Note: the PDK is modified. The flow below ran on ASAP7 with modified .lib files, in which the cells' delays, pin capacitances and power were randomly rescaled. The results are therefore not those of the original ASAP7. The other PDK files (.lef, .gds, wire RC) are unchanged.

File: src/rtl/ptosda_pkg.sv
// Shared types and helpers for the ptosda_frame serial framer.
// Latency: n/a (types and constant functions only).
// Backpressure: n/a.
//
// state_t is one-hot; IDLE is also the reset state.
// frame_cycles() gives the accept-edge to data_ready-high distance in sclk
// cycles for a given configuration.
package ptosda_pkg;

   typedef enum logic [4:0] {
      IDLE   = 5'b00001,
      START  = 5'b00010,
      DATA   = 5'b00100,
      PARITY = 5'b01000,
      STOP   = 5'b10000
   } state_t;

   // START (1 half) + data bits (2 halves each) + STOP (2 halves)
   // + bus-free time in IDLE (1 half), plus one bit-time when parity is on.
   function automatic int frame_cycles(input int data_w, input int half_div,
                                       input bit parity_en);
      return half_div * (2 * data_w + 4) + (parity_en ? 2 * half_div : 0);
   endfunction

endpackage

File: src/rtl/ptosda_frame_if.sv
// Word handshake and serial line bundle between a parallel source and ptosda_frame.
// Latency: n/a (wires only).
// Backpressure: data is offered with data_valid and taken when data_ready is high.
//
// master: parallel source side (drives data/data_valid, observes the line).
// slave : framer side (drives data_ready, scl, sda, busy, frame_done).
interface ptosda_frame_if #(
   parameter int DATA_W = 4
);
   logic [DATA_W-1:0] data;
   logic              data_valid;
   logic              data_ready;
   logic              scl;
   logic              sda;
   logic              busy;
   logic              frame_done;

   modport master (
      output data, data_valid,
      input  data_ready, scl, sda, busy, frame_done
   );

   modport slave (
      input  data, data_valid,
      output data_ready, scl, sda, busy, frame_done
   );
endinterface

File: src/rtl/ptosda_phase_tick.sv
// Half-period timer: pulses tick on the last sclk cycle of every scl half-period.
// Latency: tick is high HALF_DIV cycles after clr drops (combinational from the counter).
// Backpressure: none; clr holds the counter at 0 while the framer waits for a word.
//
// Ports: sclk (clock), rst (sync active-high reset), clr (hold counter at 0),
//        tick (one-cycle pulse when hc == HALF_DIV-1).
module ptosda_phase_tick #(
   parameter int HALF_DIV = 1
) (
   input  logic sclk,
   input  logic rst,
   input  logic clr,
   output logic tick
);
   localparam int              HC_W    = $clog2(HALF_DIV + 1);
   localparam logic [HC_W-1:0] HC_LAST = HC_W'(HALF_DIV - 1);

   logic [HC_W-1:0] hc;

   always_ff @(posedge sclk) begin
      if (rst || clr) begin
         hc <= '0;
      end else if (hc == HC_LAST) begin
         hc <= '0;
      end else begin
         hc <= hc + HC_W'(1);
      end
   end

   // Suppressed while clr is high so the first phase after acceptance is full length.
   assign tick = !clr && (hc == HC_LAST);

endmodule

File: src/rtl/ptosda_frame.sv
// Parallel-to-serial framer: one DATA_W word -> START, data bits, optional parity, STOP on scl/sda.
// Latency: accept edge to data_ready high = HALF_DIV*(2*DATA_W+4) (+2*HALF_DIV with parity).
// Backpressure: data_ready drops at acceptance and returns after the frame and bus-free time.
//
// Ports: sclk (clock), rst (sync active-high reset), bus (ptosda_frame_if slave:
//        data/data_valid/data_ready handshake, scl/sda line, busy, frame_done).
// All outputs come straight from flops.
module ptosda_frame
   import ptosda_pkg::*;
#(
   parameter int DATA_W     = 4,
   parameter int HALF_DIV   = 1,
   parameter int LSB_FIRST  = 0,
   parameter int PARITY_EN  = 0,
   parameter int PARITY_ODD = 0
) (
   input  logic            sclk,
   input  logic            rst,
   ptosda_frame_if.slave   bus
);
   localparam int              BC_W         = $clog2(DATA_W + 1);
   localparam logic [BC_W-1:0] BC_LAST      = BC_W'(DATA_W);
   localparam int              FRAME_CYCLES = frame_cycles(DATA_W, HALF_DIV, PARITY_EN != 0);

   state_t            state;
   logic              high_q;     // 0: low half of a bit slot, 1: high half
   logic [DATA_W-1:0] shreg;      // next bit to send is always the MSB
   logic              par_q;
   logic [BC_W-1:0]   bc;         // data bits already placed on sda
   logic              scl_q;
   logic              sda_q;
   logic              rdy_q;
   logic              busy_q;
   logic              done_q;

   logic              tick;
   logic              clr;
   logic [DATA_W-1:0] data_ord;
   logic              par_in;

   // Reversing the word for LSB-first lets the shifter always send from the top.
   always_comb begin
      data_ord = bus.data;
      if (LSB_FIRST != 0) begin
         for (int i = 0; i < DATA_W; i++) begin
            data_ord[i] = bus.data[DATA_W-1-i];
         end
      end
   end

   assign par_in = (^bus.data) ^ (PARITY_ODD != 0);

   // The half-period timer idles at 0 while waiting for a word, so the START
   // phase begins with a fresh count on the accept edge.
   assign clr = (state == IDLE) && rdy_q;

   ptosda_phase_tick #(
      .HALF_DIV (HALF_DIV)
   ) u_tick (
      .sclk (sclk),
      .rst  (rst),
      .clr  (clr),
      .tick (tick)
   );

   always_ff @(posedge sclk) begin
      if (rst) begin
         state  <= IDLE;
         high_q <= 1'b0;
         shreg  <= '0;
         par_q  <= 1'b0;
         bc     <= '0;
         scl_q  <= 1'b1;
         sda_q  <= 1'b1;
         rdy_q  <= 1'b1;
         busy_q <= 1'b0;
         done_q <= 1'b0;
      end else begin
         done_q <= 1'b0;
         unique case (state)
            IDLE: begin
               if (!rdy_q) begin
                  // Bus-free time after STOP before the next word is taken.
                  if (tick) begin
                     rdy_q <= 1'b1;
                  end
               end else if (bus.data_valid) begin
                  state  <= START;
                  sda_q  <= 1'b0;        // sda falls with scl still high
                  rdy_q  <= 1'b0;
                  busy_q <= 1'b1;
                  shreg  <= data_ord;
                  par_q  <= par_in;
                  bc     <= '0;
               end
            end

            START: begin
               if (tick) begin
                  state  <= DATA;
                  high_q <= 1'b0;
                  scl_q  <= 1'b0;
                  sda_q  <= shreg[DATA_W-1];
                  shreg  <= shreg << 1;
                  bc     <= bc + BC_W'(1);
               end
            end

            DATA: begin
               if (tick) begin
                  if (!high_q) begin
                     high_q <= 1'b1;
                     scl_q  <= 1'b1;
                  end else if (bc == BC_LAST) begin
                     high_q <= 1'b0;
                     scl_q  <= 1'b0;
                     if (PARITY_EN != 0) begin
                        state <= PARITY;
                        sda_q <= par_q;
                     end else begin
                        state <= STOP;
                        sda_q <= 1'b0;
                     end
                  end else begin
                     // sda only moves together with the scl fall.
                     high_q <= 1'b0;
                     scl_q  <= 1'b0;
                     sda_q  <= shreg[DATA_W-1];
                     shreg  <= shreg << 1;
                     bc     <= bc + BC_W'(1);
                  end
               end
            end

            PARITY: begin
               if (tick) begin
                  if (!high_q) begin
                     high_q <= 1'b1;
                     scl_q  <= 1'b1;
                  end else begin
                     state  <= STOP;
                     high_q <= 1'b0;
                     scl_q  <= 1'b0;
                     sda_q  <= 1'b0;
                  end
               end
            end

            STOP: begin
               if (tick) begin
                  if (!high_q) begin
                     high_q <= 1'b1;
                     scl_q  <= 1'b1;
                  end else begin
                     // sda rises with scl high; data_ready waits for bus-free time.
                     state  <= IDLE;
                     high_q <= 1'b0;
                     sda_q  <= 1'b1;
                     busy_q <= 1'b0;
                     done_q <= 1'b1;
                  end
               end
            end

            default: begin
               state <= IDLE;
            end
         endcase
      end
   end

   assign bus.data_ready = rdy_q;
   assign bus.scl        = scl_q;
   assign bus.sda        = sda_q;
   assign bus.busy       = busy_q;
   assign bus.frame_done = done_q;

   // Cycles since data_ready last dropped; only observed by the checks below.
   logic [15:0] len_cnt;

   always_ff @(posedge sclk) begin
      if (rst || rdy_q) begin
         len_cnt <= '0;
      end else begin
         len_cnt <= len_cnt + 16'd1;
      end
   end

   // A complete frame always takes exactly FRAME_CYCLES from accept to ready.
   a_frame_len: assert property (@(posedge sclk) disable iff (rst)
      ($rose(rdy_q) && (len_cnt != 16'd0)) |-> (len_cnt == 16'(FRAME_CYCLES)));

   // While a bit is on the line, sda is frozen for the whole scl-high half.
   a_sda_stable: assert property (@(posedge sclk) disable iff (rst)
      (!$past(rst) && $past(scl_q) && scl_q &&
       ($past(state) == DATA || $past(state) == PARITY)) |-> (sda_q == $past(sda_q)));

endmodule
File: src/flat_wrapper.sv
// flat-port wrapper written by rule: the top's interface ports become plain ports
module ptosda_frame_flat import ptosda_pkg::*;
#(
   parameter int DATA_W     = 4,
   parameter int HALF_DIV   = 1,
   parameter int LSB_FIRST  = 0,
   parameter int PARITY_EN  = 0,
   parameter int PARITY_ODD = 0
)
  (sclk, rst, bus_data, bus_data_valid, bus_data_ready, bus_scl, bus_sda, bus_busy, bus_frame_done);
  ptosda_frame_if #(.DATA_W(DATA_W)) bus_i ();
  input  logic sclk;
  input  logic rst;
  input wire logic [$bits(bus_i.data)-1:0] bus_data;
  input wire logic [$bits(bus_i.data_valid)-1:0] bus_data_valid;
  output wire logic [$bits(bus_i.data_ready)-1:0] bus_data_ready;
  output wire logic [$bits(bus_i.scl)-1:0] bus_scl;
  output wire logic [$bits(bus_i.sda)-1:0] bus_sda;
  output wire logic [$bits(bus_i.busy)-1:0] bus_busy;
  output wire logic [$bits(bus_i.frame_done)-1:0] bus_frame_done;
  assign bus_i.data = bus_data;
  assign bus_i.data_valid = bus_data_valid;
  assign bus_data_ready = bus_i.data_ready;
  assign bus_scl = bus_i.scl;
  assign bus_sda = bus_i.sda;
  assign bus_busy = bus_i.busy;
  assign bus_frame_done = bus_i.frame_done;
  ptosda_frame #(.DATA_W(DATA_W), .HALF_DIV(HALF_DIV), .LSB_FIRST(LSB_FIRST), .PARITY_EN(PARITY_EN), .PARITY_ODD(PARITY_ODD)) u_core (.sclk(sclk), .rst(rst), .bus(bus_i));
endmodule
File: config.mk
export PLATFORM = asap7
export DESIGN_NAME = ptosda_frame_flat
export DESIGN_NICKNAME = d
export VERILOG_FILES = /design/src/rtl/ptosda_pkg.sv /design/src/rtl/ptosda_frame_if.sv /design/src/rtl/ptosda_phase_tick.sv /design/src/rtl/ptosda_frame.sv /design/src/flat_wrapper.sv
export SDC_FILE = /design/constraint.sdc
export NUM_CORES = 1
export LEC_CHECK = 0
export BUFFER_PORTS_ARGS = -buffer_cell BUFx4_ASAP7_75t_R
export CAP_MARGIN = 25
export CORE_AREA = 0.5 0.5 6.2 6.4
export CORNER = TC
export DETAILED_ROUTE_END_ITERATION = 10
export DIE_AREA = 0 0 6.7 6.9
export HOLD_SLACK_MARGIN = 8.0
export PLACE_DENSITY_LB_ADDON = 0.25
export SYNTH_ARGS = -nofsm -noshare
export SYNTH_HDL_FRONTEND = slang
export SYNTH_SLANG_ARGS = --single-unit
export TC_NLDM_LIB_FILES = /design/modified/asap7sc7p5t_AO_RVT_TT_nldm_211120.lib /design/modified/asap7sc7p5t_INVBUF_RVT_TT_nldm_220122.lib /design/modified/asap7sc7p5t_OA_RVT_TT_nldm_211120.lib /design/modified/asap7sc7p5t_SIMPLE_RVT_TT_nldm_211120.lib /design/modified/asap7sc7p5t_SEQ_RVT_TT_nldm_220123.lib
File: constraint.sdc
# times in ps, capacitances in fF
create_clock -name sclk -period 300 [get_ports sclk]
set_clock_uncertainty 15 [all_clocks]
set_input_delay 15 -clock sclk [delete_from_list [all_inputs] [get_ports sclk]]
set_output_delay 15 -clock sclk [all_outputs]
set_load 0.5 [all_outputs]
File: asap7_excerpts/config.mk
# From asap7/config.mk (excerpt)
# The design's config.mk overrides what is set with ?=.
export DONT_USE_CELLS          = *x1p*_ASAP7* *xp*_ASAP7*
export DONT_USE_CELLS          += SDF* ICG*
export MIN_ROUTING_LAYER       ?= M2
export MIN_CLK_ROUTING_LAYER   ?= M4
export MAX_ROUTING_LAYER       ?= M7
File: asap7_excerpts/tech.lef
# From asap7/lef/asap7_tech_1x_201209.lef (excerpt)
LAYER M1
  TYPE ROUTING ;
  DIRECTION VERTICAL ;
  PITCH 0.036 ;
  WIDTH 0.018 ;
END M1
LAYER M2
  TYPE ROUTING ;
  DIRECTION HORIZONTAL ;
  WIDTH 0.018 ;
  PITCH 0.045 0.036 ;
END M2
LAYER M3
  TYPE ROUTING ;
  DIRECTION VERTICAL ;
  PITCH 0.036 ;
  WIDTH 0.018 ;
END M3
LAYER M4
  TYPE ROUTING ;
  DIRECTION HORIZONTAL ;
  PITCH 0.048 ;
  WIDTH 0.024 ;
END M4
LAYER M5
  TYPE ROUTING ;
  DIRECTION VERTICAL ;
  PITCH 0.048 ;
  WIDTH 0.024 ;
END M5
LAYER M6
  TYPE ROUTING ;
  DIRECTION HORIZONTAL ;
  PITCH 0.064 ;
  WIDTH 0.032 ;
END M6
LAYER M7
  TYPE ROUTING ;
  DIRECTION VERTICAL ;
  PITCH 0.064 ;
  WIDTH 0.032 ;
  TYPE ROUTING ;
  DIRECTION VERTICAL ;
END M7
# From asap7/lef/asap7sc7p5t_28_R_1x_220121a.lef (excerpt)
SITE asap7sc7p5t
  CLASS CORE ;
  SIZE 0.054 BY 0.270 ;
END asap7sc7p5t
File: asap7_excerpts/setRC.tcl
# From asap7/setRC.tcl (excerpt)
# Resistance in kohm and capacitance in fF, per um of wire. Final timing uses extracted values instead.
set_layer_rc -layer M2 -resistance 4.62311E-02 -capacitance 1.84542E-01
set_layer_rc -layer M3 -resistance 3.63251E-02 -capacitance 1.53955E-01
set_layer_rc -layer M4 -resistance 2.03083E-02 -capacitance 1.89434E-01
set_layer_rc -layer M5 -resistance 1.93005E-02 -capacitance 1.71593E-01
set_layer_rc -layer M6 -resistance 1.18619E-02 -capacitance 1.76146E-01
set_layer_rc -layer M7 -resistance 1.25311E-02 -capacitance 1.47030E-01
set_wire_rc -signal -resistance 3.23151E-02 -capacitance 1.73323E-01
set_wire_rc -clock -resistance 5.13971E-02 -capacitance 1.44549E-01
File: asap7_excerpts/modified/cells.lib
/* modified .lib (not the original values) */
/* Excerpt of the modified library that the flow read. Cells: for some kinds of gate, the type with
   the most total area after synthesis of run 1. Some cells of the worst setup path after synthesis
   of run 1 are included. Some of that path's arcs have their delay table, with only the index
   points near the path's slews and loads. Where several tables fit an arc's edges, the slowest sets
   its delay; tables that set no delay on this path are left out. Further tables are examples, with
   their first few index points only. All files have the units and conditions of the first. Other
   cells, attributes and tables are omitted. */
/* /design/modified/asap7sc7p5t_AO_RVT_TT_nldm_211120.lib (modified) */
library (asap7sc7p5t_AO_RVT_TT_nldm_211120) {
  delay_model : table_lookup;
  capacitive_load_unit (1,ff);
  leakage_power_unit : "1pW";
  time_unit : "1ps";
  voltage_unit : "1V";
  nom_voltage : 0.7;
  lu_table_template (delay_template_7x7_x1) {
    variable_1 : input_net_transition;
    variable_2 : total_output_net_capacitance;
  }
  power_lut_template (power_template_7x7_x1) {
    variable_1 : input_transition_time;
    variable_2 : total_output_net_capacitance;
  }
  cell (AO21x1_ASAP7_75t_R) {
    area : 0.08748;
    leakage_power () {
      value : 235.386;
    }
    pin (Y) {
      direction : output;
      function : "(A1 * A2) + (B)";
      internal_power () {
        related_pin : "B";
        when : "(!A1 * !A2)";
        rise_power (power_template_7x7_x1) {
          index_1 ("5, 10, 20");
          index_2 ("0.72, 1.44, 2.88");
          values ( \
            "0.0616539, 0.0641269, 0.0661515", \
            "0.0591163, 0.0614496, 0.0635486", \
            "0.05663, 0.0585964, 0.0612452" \
          );
        }
      }
    }
    pin (A1) {
      direction : input;
      capacitance : 0.594947;
      rise_capacitance : 0.594947;
      fall_capacitance : 0.585803;
    }
    pin (A2) {
      direction : input;
      capacitance : 0.609921;
      rise_capacitance : 0.609921;
      fall_capacitance : 0.609483;
    }
    pin (B) {
      direction : input;
      capacitance : 0.610689;
      rise_capacitance : 0.604026;
      fall_capacitance : 0.610689;
    }
  }
  cell (AOI221x1_ASAP7_75t_R) {
    area : 0.20412;
    pin (Y) {
      direction : output;
      function : "(!A1 * !B1 * !C) + (!A1 * !B2 * !C) + (!A2 * !B1 * !C) + (!A2 * !B2 * !C)";
      timing () {
        related_pin : "A1";
        timing_sense : negative_unate;
        timing_type : combinational;
        when : "(A2 * !B1 * !B2 * !C)";
        cell_fall (delay_template_7x7_x1) {
          index_1 ("10, 20, 40");
          index_2 ("0.72, 1.44, 2.88");
          values ( \
            "17.2715, 21.7194, 30.3229", \
            "20.5581, 25.0104, 33.499", \
            "26.8676, 31.6804, 39.9878" \
          );
        }
      }
    }
    pin (A1) {
      direction : input;
      capacitance : 0.944036;
      rise_capacitance : 0.92616;
      fall_capacitance : 0.944036;
    }
    pin (A2) {
      direction : input;
      capacitance : 0.893944;
      rise_capacitance : 0.884662;
      fall_capacitance : 0.893944;
    }
    pin (B1) {
      direction : input;
      capacitance : 0.943697;
      rise_capacitance : 0.930384;
      fall_capacitance : 0.943697;
    }
    pin (B2) {
      direction : input;
      capacitance : 0.899982;
      rise_capacitance : 0.893343;
      fall_capacitance : 0.899982;
    }
    pin (C) {
      direction : input;
      capacitance : 0.930102;
      rise_capacitance : 0.930102;
      fall_capacitance : 0.929314;
    }
  }
}
/* /design/modified/asap7sc7p5t_INVBUF_RVT_TT_nldm_220122.lib (modified) */
library (asap7sc7p5t_INVBUF_RVT_TT_nldm_211120) {
  lu_table_template (delay_template_7x7_x1) {
    variable_1 : input_net_transition;
    variable_2 : total_output_net_capacitance;
  }
  power_lut_template (power_template_7x7_x1) {
    variable_1 : input_transition_time;
    variable_2 : total_output_net_capacitance;
  }
  cell (BUFx6f_ASAP7_75t_R) {
    area : 0.1458;
    leakage_power () {
      value : 564.795;
    }
    pin (Y) {
      direction : output;
      function : "A";
      timing () {
        related_pin : "A";
        timing_sense : positive_unate;
        timing_type : combinational;
        cell_fall (delay_template_7x7_x1) {
          index_1 ("20, 40, 80");
          index_2 ("5.76, 11.52, 23.04");
          values ( \
            "22.305, 25.8844, 32.2546", \
            "28.1222, 31.8259, 38.2484", \
            "36.2076, 40.066, 46.6548" \
          );
        }
      }
      internal_power () {
        related_pin : "A";
        rise_power (power_template_7x7_x1) {
          index_1 ("5, 10");
          index_2 ("2.88, 5.76, 11.52");
          values ( \
            "0.280403, 0.293105, 0.305773", \
            "0.27463, 0.28642, 0.299235" \
          );
        }
      }
    }
    pin (A) {
      direction : input;
      capacitance : 0.998382;
      rise_capacitance : 0.997403;
      fall_capacitance : 0.998382;
    }
  }
  cell (INVx1_ASAP7_75t_R) {
    area : 0.04374;
    leakage_power () {
      value : 55.7631;
    }
    pin (Y) {
      direction : output;
      function : "!A";
      timing () {
        related_pin : "A";
        timing_sense : negative_unate;
        timing_type : combinational;
        cell_rise (delay_template_7x7_x1) {
          index_1 ("5, 10, 20");
          index_2 ("0.72, 1.44");
          values ( \
            "6.76901, 9.64443", \
            "8.52537, 11.3836", \
            "11.3613, 14.9632" \
          );
        }
      }
    }
    pin (A) {
      direction : input;
      capacitance : 0.502142;
      rise_capacitance : 0.502142;
      fall_capacitance : 0.501914;
    }
  }
}
/* /design/modified/asap7sc7p5t_OA_RVT_TT_nldm_211120.lib (modified) */
library (asap7sc7p5t_OA_RVT_TT_nldm_211120) {
  lu_table_template (delay_template_7x7_x1) {
    variable_1 : input_net_transition;
    variable_2 : total_output_net_capacitance;
  }
  cell (OA211x2_ASAP7_75t_R) {
    area : 0.11664;
    pin (Y) {
      direction : output;
      function : "(A1 * B * C) + (A2 * B * C)";
      timing () {
        related_pin : "A1";
        timing_sense : positive_unate;
        timing_type : combinational;
        cell_rise (delay_template_7x7_x1) {
          index_1 ("10, 20, 40");
          index_2 ("1.44, 2.88");
          values ( \
            "21.1322, 24.3283", \
            "23.492, 26.6766", \
            "27.9096, 31.1071" \
          );
        }
      }
    }
    pin (A1) {
      direction : input;
      capacitance : 0.439283;
      rise_capacitance : 0.434811;
      fall_capacitance : 0.439283;
    }
    pin (A2) {
      direction : input;
      capacitance : 0.465217;
      rise_capacitance : 0.464986;
      fall_capacitance : 0.465217;
    }
    pin (B) {
      direction : input;
      capacitance : 0.354431;
      rise_capacitance : 0.354431;
      fall_capacitance : 0.348794;
    }
    pin (C) {
      direction : input;
      capacitance : 0.364009;
      rise_capacitance : 0.364009;
      fall_capacitance : 0.35627;
    }
  }
  cell (OA21x2_ASAP7_75t_R) {
    area : 0.10206;
    leakage_power () {
      value : 305.854;
    }
    pin (Y) {
      direction : output;
      function : "(A1 * B) + (A2 * B)";
    }
    pin (A1) {
      direction : input;
      capacitance : 0.499216;
      rise_capacitance : 0.49243;
      fall_capacitance : 0.499216;
    }
    pin (A2) {
      direction : input;
      capacitance : 0.526402;
      rise_capacitance : 0.525532;
      fall_capacitance : 0.526402;
    }
    pin (B) {
      direction : input;
      capacitance : 0.515389;
      rise_capacitance : 0.515389;
      fall_capacitance : 0.5086;
    }
  }
}
/* /design/modified/asap7sc7p5t_SIMPLE_RVT_TT_nldm_211120.lib (modified) */
library (asap7sc7p5t_SIMPLE_RVT_TT_nldm_211120) {
  lu_table_template (delay_template_7x7_x1) {
    variable_1 : input_net_transition;
    variable_2 : total_output_net_capacitance;
  }
  cell (AND4x1_ASAP7_75t_R) {
    area : 0.10206;
    leakage_power () {
      value : 126.215;
    }
    pin (Y) {
      direction : output;
      function : "(A * B * C * D)";
    }
    pin (A) {
      direction : input;
      capacitance : 0.451911;
      rise_capacitance : 0.451032;
      fall_capacitance : 0.451911;
    }
    pin (B) {
      direction : input;
      capacitance : 0.419916;
      rise_capacitance : 0.419916;
      fall_capacitance : 0.411288;
    }
    pin (C) {
      direction : input;
      capacitance : 0.417471;
      rise_capacitance : 0.417471;
      fall_capacitance : 0.407428;
    }
    pin (D) {
      direction : input;
      capacitance : 0.431512;
      rise_capacitance : 0.431512;
      fall_capacitance : 0.42165;
    }
  }
  cell (AND4x2_ASAP7_75t_R) {
    area : 0.11664;
    pin (Y) {
      direction : output;
      function : "(A * B * C * D)";
      timing () {
        related_pin : "C";
        timing_sense : positive_unate;
        timing_type : combinational;
        cell_rise (delay_template_7x7_x1) {
          index_1 ("10, 20, 40");
          index_2 ("2.88, 5.76");
          values ( \
            "49.8352, 59.1244", \
            "52.0621, 61.373", \
            "56.3073, 65.5441" \
          );
        }
      }
    }
    pin (A) {
      direction : input;
      capacitance : 0.451518;
      rise_capacitance : 0.450782;
      fall_capacitance : 0.451518;
    }
    pin (B) {
      direction : input;
      capacitance : 0.418878;
      rise_capacitance : 0.418878;
      fall_capacitance : 0.410569;
    }
    pin (C) {
      direction : input;
      capacitance : 0.416999;
      rise_capacitance : 0.416999;
      fall_capacitance : 0.40769;
    }
    pin (D) {
      direction : input;
      capacitance : 0.43002;
      rise_capacitance : 0.43002;
      fall_capacitance : 0.420377;
    }
  }
  cell (NAND2x1_ASAP7_75t_R) {
    area : 0.08748;
    leakage_power () {
      value : 156.925;
    }
    pin (Y) {
      direction : output;
      function : "(!A) + (!B)";
      timing () {
        related_pin : "B";
        timing_sense : negative_unate;
        timing_type : combinational;
        cell_rise (delay_template_7x7_x1) {
          index_1 ("10, 20");
          index_2 ("2.88, 5.76");
          values ( \
            "15.2338, 24.4738", \
            "18.1212, 27.3203" \
          );
        }
      }
    }
    pin (A) {
      direction : input;
      capacitance : 1.13871;
      rise_capacitance : 1.13871;
      fall_capacitance : 1.09707;
    }
    pin (B) {
      direction : input;
      capacitance : 1.13888;
      rise_capacitance : 1.13717;
      fall_capacitance : 1.13888;
    }
  }
  cell (NOR2x1_ASAP7_75t_R) {
    area : 0.08748;
    leakage_power () {
      value : 118.17;
    }
    pin (Y) {
      direction : output;
      function : "(!A * !B)";
      timing () {
        related_pin : "A";
        timing_sense : negative_unate;
        timing_type : combinational;
        cell_rise (delay_template_7x7_x1) {
          index_1 ("5, 10, 20");
          index_2 ("0.72, 1.44, 2.88");
          values ( \
            "7.50189, 9.76969, 14.2373", \
            "8.71725, 11.003, 15.4938", \
            "10.6469, 13.1903, 17.7052" \
          );
        }
      }
    }
    pin (A) {
      direction : input;
      capacitance : 0.851156;
      rise_capacitance : 0.819182;
      fall_capacitance : 0.851156;
    }
    pin (B) {
      direction : input;
      capacitance : 0.864603;
      rise_capacitance : 0.864603;
      fall_capacitance : 0.862503;
    }
  }
  cell (OR3x1_ASAP7_75t_R) {
    area : 0.08748;
    leakage_power () {
      value : 112.617;
    }
    pin (Y) {
      direction : output;
      function : "(A) + (B) + (C)";
      timing () {
        related_pin : "A";
        timing_sense : positive_unate;
        timing_type : combinational;
        cell_rise (delay_template_7x7_x1) {
          index_1 ("5, 10, 20");
          index_2 ("0.72, 1.44");
          values ( \
            "10.5107, 12.9284", \
            "11.8345, 14.2476", \
            "14.1058, 16.5247" \
          );
        }
      }
    }
    pin (A) {
      direction : input;
      capacitance : 0.550103;
      rise_capacitance : 0.550103;
      fall_capacitance : 0.548153;
    }
    pin (B) {
      direction : input;
      capacitance : 0.514348;
      rise_capacitance : 0.503821;
      fall_capacitance : 0.514348;
    }
    pin (C) {
      direction : input;
      capacitance : 0.514614;
      rise_capacitance : 0.503105;
      fall_capacitance : 0.514614;
    }
  }
  cell (TIELOx1_ASAP7_75t_R) {
    area : 0.04374;
    leakage_power () {
      value : 1.8377;
    }
    pin (L) {
      direction : output;
      function : "0";
    }
  }
  cell (XOR2x2_ASAP7_75t_R) {
    area : 0.16038;
    leakage_power () {
      value : 478.59;
    }
    pin (Y) {
      direction : output;
      function : "(A * !B) + (!A * B)";
      timing () {
        related_pin : "A";
        timing_sense : positive_unate;
        timing_type : combinational;
        when : "!B";
        cell_rise (delay_template_7x7_x1) {
          index_1 ("5, 10");
          index_2 ("1.44, 2.88");
          values ( \
            "21.9495, 25.672", \
            "23.0989, 26.8189" \
          );
        }
      }
    }
    pin (A) {
      direction : input;
      capacitance : 0.966879;
      rise_capacitance : 0.881104;
      fall_capacitance : 0.966879;
    }
    pin (B) {
      direction : input;
      capacitance : 1.02063;
      rise_capacitance : 1.02063;
      fall_capacitance : 1.01255;
    }
  }
}
/* /design/modified/asap7sc7p5t_SEQ_RVT_TT_nldm_220123.lib (modified) */
library (asap7sc7p5t_SEQ_RVT_TT_nldm_220123) {
  lu_table_template (delay_template_7x7) {
    variable_1 : input_net_transition;
    variable_2 : total_output_net_capacitance;
  }
  power_lut_template (passive_power_template_7x1) {
    variable_1 : input_transition_time;
  }
  cell (DFFHQNx1_ASAP7_75t_R) {
    area : 0.2916;
    leakage_power () {
      value : 392.85;
    }
    pin (QN) {
      direction : output;
      function : "IQN";
      timing () {
        related_pin : "CLK";
        timing_sense : non_unate;
        timing_type : rising_edge;
        cell_rise (delay_template_7x7) {
          index_1 ("5, 10");
          index_2 ("1.44, 2.88");
          values ( \
            "64.1805, 74.0217", \
            "66.3272, 76.1705" \
          );
        }
      }
    }
    pin (CLK) {
      direction : input;
      capacitance : 0.484231;
      rise_capacitance : 0.483956;
      fall_capacitance : 0.484231;
      internal_power () {
        when : "(!D * !QN)";
        fall_power (passive_power_template_7x1) {
          index_1 ("5, 10");
          values ( \
            "0.424639, 0.4221" \
          );
        }
      }
    }
    pin (D) {
      direction : input;
      capacitance : 0.569998;
      rise_capacitance : 0.569998;
      fall_capacitance : 0.56682;
    }
    ff (IQN,IQNN) {
      clocked_on : "CLK";
      next_state : "!D";
    }
  }
}
(results with the modified .lib)
Cells and area after synthesis of run 1, for the excerpt's cell types:

Instances and area
* DFFHQNx1: count 18, total area 5.249 sq um
* BUFx6f: count 7, total area 1.021 sq um
* AO21x1: count 11, total area 0.962 sq um
* NAND2x1: count 11, total area 0.962 sq um
* INVx1: count 17, total area 0.744 sq um
* AND4x1: count 6, total area 0.612 sq um
* OA21x2: count 6, total area 0.612 sq um
* NOR2x1: count 6, total area 0.525 sq um
* OR3x1: count 6, total area 0.525 sq um
* XOR2x2: count 2, total area 0.321 sq um
* OA211x2: count 2, total area 0.233 sq um
* AOI221x1: count 1, total area 0.204 sq um
* AND4x2: count 1, total area 0.117 sq um
* TIELOx1: count 1, total area 0.044 sq um
* other types (19): count 41, total area 4.651 sq um
* all cells: count 136, total area 16.782 sq um

Worst setup path after synthesis of run 1, arc by arc:

Ideal clock, no wire load.

* path kind: reg-to-reg
* clock arrival at the launching flip-flop: 0.0 ps

Arcs
* DFFHQNx1: arc CLK to QN, edges rise to rise, slew at the input 0.0 ps, fanout 2, load capacitance 2.02 fF, arc delay 66.0 ps
* BUFx6f: arc A to Y, edges rise to rise, slew at the input 36.9 ps, fanout 10, load capacitance 7.96 fF, arc delay 26.6 ps
* AND4x2: arc C to Y, edges rise to rise, slew at the input 15.9 ps, fanout 4, load capacitance 3.21 fF, arc delay 52.2 ps
* AOI221x1: arc A1 to Y, edges rise to fall, slew at the input 30.1 ps, fanout 2, load capacitance 1.37 fF, arc delay 27.9 ps
* BUFx6f: arc A to Y, edges fall to fall, slew at the input 34.3 ps, fanout 10, load capacitance 6.25 fF, arc delay 26.8 ps
* NAND2x1: arc B to Y, edges fall to rise, slew at the input 12.0 ps, fanout 5, load capacitance 3.53 fF, arc delay 17.9 ps
* OA211x2: arc A1 to Y, edges rise to rise, slew at the input 30.2 ps, fanout 1, load capacitance 1.00 fF, arc delay 24.8 ps
* BUFx6f: arc A to Y, edges rise to rise, slew at the input 9.8 ps, fanout 1, load capacitance 0.57 fF, arc delay 13.7 ps

* data arrival time: 255.9 ps
* required time: 271.0 ps
* setup slack: 15.2 ps

(results with the modified .lib)
==> impl_metrics.ini, run 1 <==
[status]
status = finished clean

[floorplanning]
die_w_um = 6.700
die_y_um = 6.900
die_area_um2 = 46.23
row_count = 21
io_pins = 12
start_util = 0.5270
core_um2 = 31.84

[timing]
fmax_mhz = 3430
slew_headroom = 0.8350
fin_ws_ps = 8.473
finalHoldViolations = 0
whs_ps = 12.15
finalCriticalPeriod_ps = 291.5
worst_pin_slew_ps = 52.81
slew_viol_final = 0
final-setup-viol-count = 0
rsz0062_at_grt = no
fin_crit_sh = 0.9718

[placed_design]
io_buffers = 11
hpwl_um = 230
gp_congestion = 0.4897
place_ws_ps = -0.2224
dpl-instance-area_um2 = 18.85
dp.cells = 189

[clock_network]
cts_tree = built
cts_resized = 0
clkTransAtPathRegs_ps = 32
clk_latency_ps = 43
cts_inserted_buffers = 3
htreeDepth = 1
clock-sinks = 18
cts_buffer_depth = 2
cts-root-buf = BUFx2

[cells_and_area]
drive_above_1_share = 0.3563
final_nets = 168
area_growth_pct = 18.07
fillers = 155
layout_common_cells = DFFHQNx1 (18), INVx1 (17), BUFx3 (13)
diodes = 0
design_area_um2 = 19.81
final_common_cell = DFFHQNx1
instances_no_fill = 202
top_regs = u_core.shreg: 4 flops, u_core.state: 4 flops, u_core.bc: 3 flops

[grt]
grt.total_usage = 0.08567
grt_pass1_vias = 1196
grt_pass1_wl_um = 510
grt_max_degree = 12
gr-total-overflow = 0

[route]
vias = 1223
dr_wl_m3_um = 161
wl_per_cell_um = 1.465
wl_um = 296
highest_layer = M5
drc_errors = 0
m2Wirelength_um = 106
drtPass1Iterations = 3
dr_wl_m4_um = 23
viasPerCell = 6.054
ant_nets = 0
drt-initial-drc-count = 40

[synthesis]
yosys.cell_types.count = 33
yosys_register_bits = 18
synth_cells = 136
ys_warn_count = 1
syn_area_per_cell_um2 = 0.1234
syn-cell-area_um2 = 16.78
syn_nets = 143
seq_area_frac_synth = 0.3128

[flow_run]
cap_viol_max_count = 0

[hold_path]
holdPathStages = 5
hp-class = input pin to register

[power_and_ir_drop]
powerDensity_nw_per_um2 = 8906
p_leak_uw = 0.02775
vdd_drop_max_mv = 5.733
p_total_uw = 176.5

[critical_path]
r2r_cells = 7
worstSetupPathType = register to register
worstSetupEndpointType = register
start_kind = register
cp_max_fo = 6
required_ps = 330
cp_data_arrival_time_ps = 322
[metrics by stage]
stage            util  setup TNS [ps]
3_5_place_dp   0.5920         -0.2224
6_report       0.6223               0
3_3_place_gp   0.5920               0
5_1_grt        0.6223               0
4_1_cts        0.6172               0
2_1_floorplan       -               0
[worst max-delay path, cell delays in order, from the launching register on]
cell	delay [ps]
DFFHQNx1	75
BUFx3	30
INVx2	14
AND4x2	45
BUFx3	22
AOI21x1	22
AND2x2	37
AO221x1	31
[cell type report]
class / count / area (um2) / area share
multi-input cells: 87 / 9.302 / 0.4695
flip-flops and latches: 18 / 5.249 / 0.2649
repair buffers: 32 / 2.916 / 0.1472
well taps: 42 / 1.225 / 0.06181
inverters: 18 / 0.8019 / 0.04047
clock buffers: 3 / 0.2187 / 0.01104
clock inverters: 1 / 0.05832 / 0.002943
tie cells: 1 / 0.04374 / 0.002208
[cell families after synthesis]
group,synth area share
compound gates,0.2450
xor+xnor,0.02954
buf+inv,0.1303
flops,0.3128
other cells,0.002606
simple gates,0.2798
[power breakdown]
part           leakage (uW)  switching (uW)  internal (uW)
logic                0.0206            47.5           30.1
clock network      0.000338            22.3           6.67
registers           0.00684            5.91           64.0
[layer usage]
metal / track usage / up-vias
M6: 0 / 0
M1: - / 513
M4: 0.02649 / 9
M7: 0 / -
M5: 0.01544 / 0
M3: 0.1871 / 57
M2: 0.1856 / 644
[cells in the mapped netlist]
cell      number  area (um2)
DFFHQNx1      18       5.249
INVx1         17      0.7436
NAND2x1       11      0.9623
AND4x2         1      0.1166
NOR2x1         6      0.5249
AOI211x1       3      0.5249
BUFx6f         7       1.021
OR2x2          2      0.1750
AND3x1         6      0.5249
OA211x2        2      0.2333
AND5x1         2      0.2333
OR4x1          1      0.1021
AO21x1        11      0.9623
AND4x1         6      0.6124
AO221x1        2      0.2916
AO21x2         1      0.1021
OR5x1          2      0.2333
OR4x2          1      0.1166
INVx2          1     0.05832
OAI21x1        1      0.1166
AOI221x1       1      0.2041
NAND3x1        1      0.1604
XOR2x2         2      0.3208
XOR2x1         1      0.1750
BUFx2          5      0.3645
AND2x4         1      0.1458
OA21x2         6      0.6124
TIELOx1        1     0.04374
AOI21x1        6      0.6998
AO22x1         1      0.1312
OR3x1          6      0.5249
AND2x2         3      0.2624
AO31x2         1      0.2333
[final timing paths]
kind	startpoint	end	slack, ps
worst min register to register	u_core.shreg[1]	u_core.shreg[1]	54
worst max-delay path	u_core.state[0]	u_core.bus.sda	8
worst min-delay path	rst	u_core.bc[0]	12
worst max register to register	u_core.state[0]	u_core.bus.sda	8
[what timing repair did]
| action | in CTS | in global routing |
|---|---|---|
| pin swaps | 0 | 0 |
| endpoints found under the hold margin | 16 | 1 |
| endpoints found under the setup margin | 1 | 6 |
| hold buffers | 6 | 1 |
| setup buffers | 1 | 1 |
Note: power is estimated with default switching activity, not from simulation.
==> run 2, diff against run 1 <==
==> constraint.sdc (replaced) <==
# times in ps, capacitances in fF
create_clock -name sclk -period 300 [get_ports sclk]
set_clock_uncertainty 15 [all_clocks]
set_input_delay 90 -clock sclk [delete_from_list [all_inputs] [get_ports sclk]]
set_output_delay 90 -clock sclk [all_outputs]
set_load 0.5 [all_outputs]
(results with the modified .lib)
==> run 2 against run 1 <==
Against the previous run: sequential power barely moved; non-clock buffer count rose by 4; final cell count rose by 2.0%; critical path type unchanged; critical endpoint unchanged.
==> impl_metrics.ini, run 2 (synthesis gave the netlist of run 1 again) <==
[clock_network]
clkTransAtPathRegs_ps = 30
clk_latency_ps = 42
cts_buffer_depth = 2
htreeDepth = 1
cts_tree = built
holdBufCountCts = 0
cts-root-buf = BUFx2
cts_inserted_buffers = 3
clock-sinks = 18

[critical_path]
worstSetupEndpointType = register
worstSetupPathType = register to register
cp_max_fo = 5
cp_data_arrival_time_ps = 313
start_kind = register
required_ps = 316

[timing]
finalCriticalPeriod_ps = 297.3
finalHoldViolations = 0
slew_headroom = 0.8667
rsz0062_at_grt = yes
slew_viol_final = 0
fmax_mhz = 3364
worst_pin_slew_ps = 42.64
final-setup-viol-count = 0
fin_crit_sh = 0.9910

[floorplanning]
start_util = 0.5270
io_pins = 12
core_um2 = 31.84
die_y_um = 6.900
row_count = 21
die_area_um2 = 46.23
die_w_um = 6.700

[cells_and_area]
top_regs = u_core.shreg: 4 flops, u_core.state: 4 flops, u_core.bc: 3 flops
fillers = 175
final_core_util = 0.6392
design_area_um2 = 20.35
area_growth_pct = 21.28
layout_common_cells = BUFx3 (23), DFFHQNx1 (18), INVx1 (17)
final_nets = 172
diodes = 0
instances_no_fill = 206
drive_above_1_share = 0.3841
final_common_cell = BUFx3

[power_and_ir_drop]
p_total_uw = 185.5
p_leak_uw = 0.02928
powerDensity_nw_per_um2 = 9114
vdd_drop_max_mv = 5.665

[route]
drc_errors = 0
viasPerCell = 6.194
drtPass1Iterations = 2
ant_nets = 0
vias = 1276
wl_um = 315
wl_per_cell_um = 1.529
drt-initial-drc-count = 18

[placed_design]
dpl-instance-area_um2 = 19.03
gp_congestion = 0.4876
hpwl_um = 229
dp.cells = 191
io_buffers = 11

[grt]
grt_most_used_layer = M2
grt.total_usage = 0.08047
grt_pass1_vias = 1125
use_m2 = 0.1786
grt_max_degree = 13
m4_usage = 0.01798
use_m3 = 0.1729
gr-total-overflow = 0
grt_pass1_wl_um = 470

[status]
status = finished clean

[hold_path]
hp-class = register to register

[flow_run]
cap_viol_max_count = 0
-- run 2: final cells by class --
| class | instances | area (um2) | area share |
|---|---|---|---|
| multi-input combinational | 87 | 9.331 | 0.4585 |
| inverter | 18 | 0.8019 | 0.03940 |
| tie | 1 | 0.04374 | 0.002149 |
| clock buffer | 3 | 0.2187 | 0.01074 |
| tap | 42 | 1.225 | 0.06017 |
| sequential | 18 | 5.249 | 0.2579 |
| clock inverter | 1 | 0.05832 | 0.002865 |
| timing repair buffer | 36 | 3.426 | 0.1683 |
-- run 2: path summary, 6_finish.rpt --
check / from / end / slack, ps / cells past startpoint
max: u_core.state[2] / u_core.bus.sda / 3 / 7
min: u_core.shreg[1] / u_core.shreg[1] / 54 / 1
max reg2reg: u_core.state[2] / u_core.bus.sda / 3 / 7
min reg2reg: u_core.shreg[1] / u_core.shreg[1] / 54 / 1
-- run 2: worst max-delay path, stage by stage (launching register included) --
cell      delay, ps
DFFHQNx1         78
BUFx3            29
BUFx3            22
XOR2x1           24
AND4x1           27
AOI21x1          27
AND2x2           33
AO221x1          30
-- run 2: per-stage QoR --
stage	setup WS, ps	setup TNS [ps]	hold WS, ps
2_1_floorplan	15.16	0	52.15
3_3_place_gp	4.346	0	54.03
3_5_place_dp	-1.091	-1.091	56.04
4_1_cts	0.1865	0	53.77
5_1_grt	-4.434	-7.644	52.11
6_report	2.706	0	54.41
-- run 2: where the power goes --
part           leakage [uW]  internal, uW  switching [uW]
logic                0.0221          36.4            50.4
registers           0.00684          64.0            5.88
clock network      0.000338          6.67            22.2
total                0.0293           107            78.4
-- run 2: repair_timing --
item                       in CTS  in global routing
gates resized for setup         0                  3
setup endpoints to repair       0                  6
setup buffers                   0                 10
-- run 2: metal layers --
layer | part of all wire | wire, um
M7 | 0 | 0
M6 | 0 | 0
M5 | 0.016 | 5
M4 | 0.073 | 23
M3 | 0.53 | 168
M2 | 0.37 | 117
==> run 3, diff against run 2 <==
--- a/config.mk
+++ b/config.mk
@@ -5,13 +5,14 @@
 export SDC_FILE = /design/constraint.sdc
 export NUM_CORES = 1
 export LEC_CHECK = 0
-export BUFFER_PORTS_ARGS = -buffer_cell BUFx4_ASAP7_75t_R
+export BUFFER_PORTS_ARGS = -buffer_cell BUFx2_ASAP7_75t_R
 export CAP_MARGIN = 25
-export CORE_AREA = 0.5 0.5 6.2 6.4
+export CORE_AREA = 0.5 0.5 6 6.2
 export CORNER = TC
 export DETAILED_ROUTE_END_ITERATION = 10
-export DIE_AREA = 0 0 6.7 6.9
+export DIE_AREA = 0 0 6.5 6.7
 export HOLD_SLACK_MARGIN = 8.0
+export MAX_ROUTING_LAYER = M5
 export PLACE_DENSITY_LB_ADDON = 0.25
 export SYNTH_ARGS = -nofsm -noshare
 export SYNTH_HDL_FRONTEND = slang
(results with the modified .lib)
==> run 3 against run 2 <==
Against the previous run: non-clock buffer count decreased by 7; critical endpoint is now u_core.shreg[0]; die area down 5.8%; clock power increased by 4%; sequential share of layout area increased by 1.4 points.
==> impl_metrics.ini, run 3 (synthesis gave the netlist of run 1 again) <==
[route]
viasPerCell = 6.305
ant_nets = 0
drt-initial-drc-count = 37
drtPass1Iterations = 2
wl_um = 287
wl_per_cell_um = 1.457
drc_errors = 0
vias = 1242

[critical_path]
endpoint = u_core.shreg[0]
worstSetupPathType = register to register
path_depth = 6
crit_start = u_core.state[2]
worstSetupEndpointType = register
cp_data_arrival_time_ps = 310
cp_max_fo = 11
required_ps = 315
cpLargestDelayFamily = flip-flops
start_kind = register
r2r_end = u_core.shreg[0]
path_cells = XOR2x2, AND3x1, AOI221x1, BUFx6f, AND5x1, AO21x1
path_buf_inv = 1
cp_slowest_cell = DFFHQNx1
regToRegSetupSlack_ps = 5
r2r_cells = 6
timing.critical_path.slowest_cell_delay_ps = 89
r2r-start = u_core.state[2]

[clock_network]
clkTransAtPathRegs_ps = 32
cts_inserted_buffers = 3
clk_latency_ps = 43
clock-sinks = 18
postCtsSetupRepairBufs = 0
holdBufCountCts = 0
cts_tree = built
htreeDepth = 1
cts-root-buf = BUFx2
cts_buffer_depth = 2
cts_resized = 0

[timing]
slew_headroom = 0.8198
fin_crit_sh = 0.9846
slew_viol_final = 0
final-setup-viol-count = 0
setup_tns_ps = 0
fmax_mhz = 3385
finalHoldViolations = 0
whs_ps = 53.39
worst_pin_slew_ps = 57.67
finalCriticalPeriod_ps = 295.4
rsz0062_at_grt = no

[power_and_ir_drop]
p_clk_frac = 0.170
intPower_uw = 100.0
p_leak_uw = 0.02726
seqPwrFrac = 0.398
switchingPower_uw = 76.31
p_total_uw = 176.4
powerDensity_nw_per_um2 = 9122
p_sw_frac = 0.4327
vdd_drop_max_mv = 4.045
comb_power_share = 0.432

[placed_design]
gp_congestion = 0.5323
hpwl_um = 225.5
dp.cells = 192
io_buffers = 11

[grt]
grt_max_degree = 13
grt.total_usage = 0.1162
grt_pass1_vias = 1146
grt_pass1_wl_um = 482
gr-total-overflow = 0

[floorplanning]
die_w_um = 6.500
die_area_um2 = 43.55
row_count = 20
start_util = 0.5698
die_y_um = 6.700
io_pins = 12
core_um2 = 29.45

[cells_and_area]
area_growth_pct = 15.20
layout_common_cells = DFFHQNx1 (18), INVx1 (17), BUFx3 (16), BUFx2 (14)
final_nets = 165
diodes = 0
drive_above_1_share = 0.3439
top_regs = u_core.shreg: 4 flops, u_core.state: 4 flops, u_core.bc: 3 flops
instances_no_fill = 197
final_common_cell = DFFHQNx1

[status]
status = finished clean

[hold_path]
holdPathStages = 1
hp-class = register to register

[flow_run]
cap_viol_max_count = 0
[run 3: cell types whose count changed in the layout (fill, tap and decap cells not counted)]
cell	change
BUFx2	+11
BUFx4	-11
BUFx3	-7
AND3x1	+1
AND3x2	-1
AO22x1	+1
AO22x2	-1
[run 3: layout make-up]
type,count,area [um2]
clock buffer,3,0.2187
clock inverter,1,0.05832
fill,166,10.12
inverter,18,0.8019
multi-input combinational,87,9.302
sequential,18,5.249
tap,40,1.166
tie,1,0.04374
timing repair buffer,29,2.493
[run 3: layer usage]
metal,part of all wire,global-route usage,wire length [um],up-vias
M4,0.080,0.01848,23,12
M7,0,-,0,-
M3,0.52,0.1907,149,75
M5,0.024,0.02884,7,0
M2,0.37,0.1958,106,649
M1,-,-,-,506
M6,0,-,0,0
[run 3: power by group through the flow]
stage / logic, uW / clock network, uW / registers (uW)
final: 76.3 / 29.9 / 70.2
after global routing: 80.3 / 32.0 / 70.7
after CTS: 75.9 / 30.1 / 70.2
after detailed placement: 75.3 / 0 / 72.6
after global placement: 74.4 / 0 / 72.5
after floorplan: 68.3 / 0 / 71.1
[run 3: per-stage QoR]
stage | instance area (um2) | setup slack (ps) | util
final | 19.33 | 4.616 | 0.6564
after detailed placement | 18.97 | 7.955 | 0.6441
after floorplan | 16.78 | 15.16 | -
after global routing | 19.33 | 0.03042 | 0.6564
after global placement | 18.97 | 13.36 | 0.6441
after CTS | 19.25 | 6.306 | 0.6535
[run 3: how the worst min path moves through the flow]
stage | slack [ps] | startpoint | to
after global placement | 54 | u_core.shreg[1] | u_core.shreg[1]
final | 53 | u_core.shreg[1] | u_core.shreg[1]
after global routing | 58 | rst | u_core.state[4]
after detailed placement | 55 | u_core.shreg[1] | u_core.shreg[1]
after CTS | 54 | u_core.shreg[1] | u_core.shreg[1]
after floorplan | 52 | u_core.shreg[1] | u_core.shreg[1]
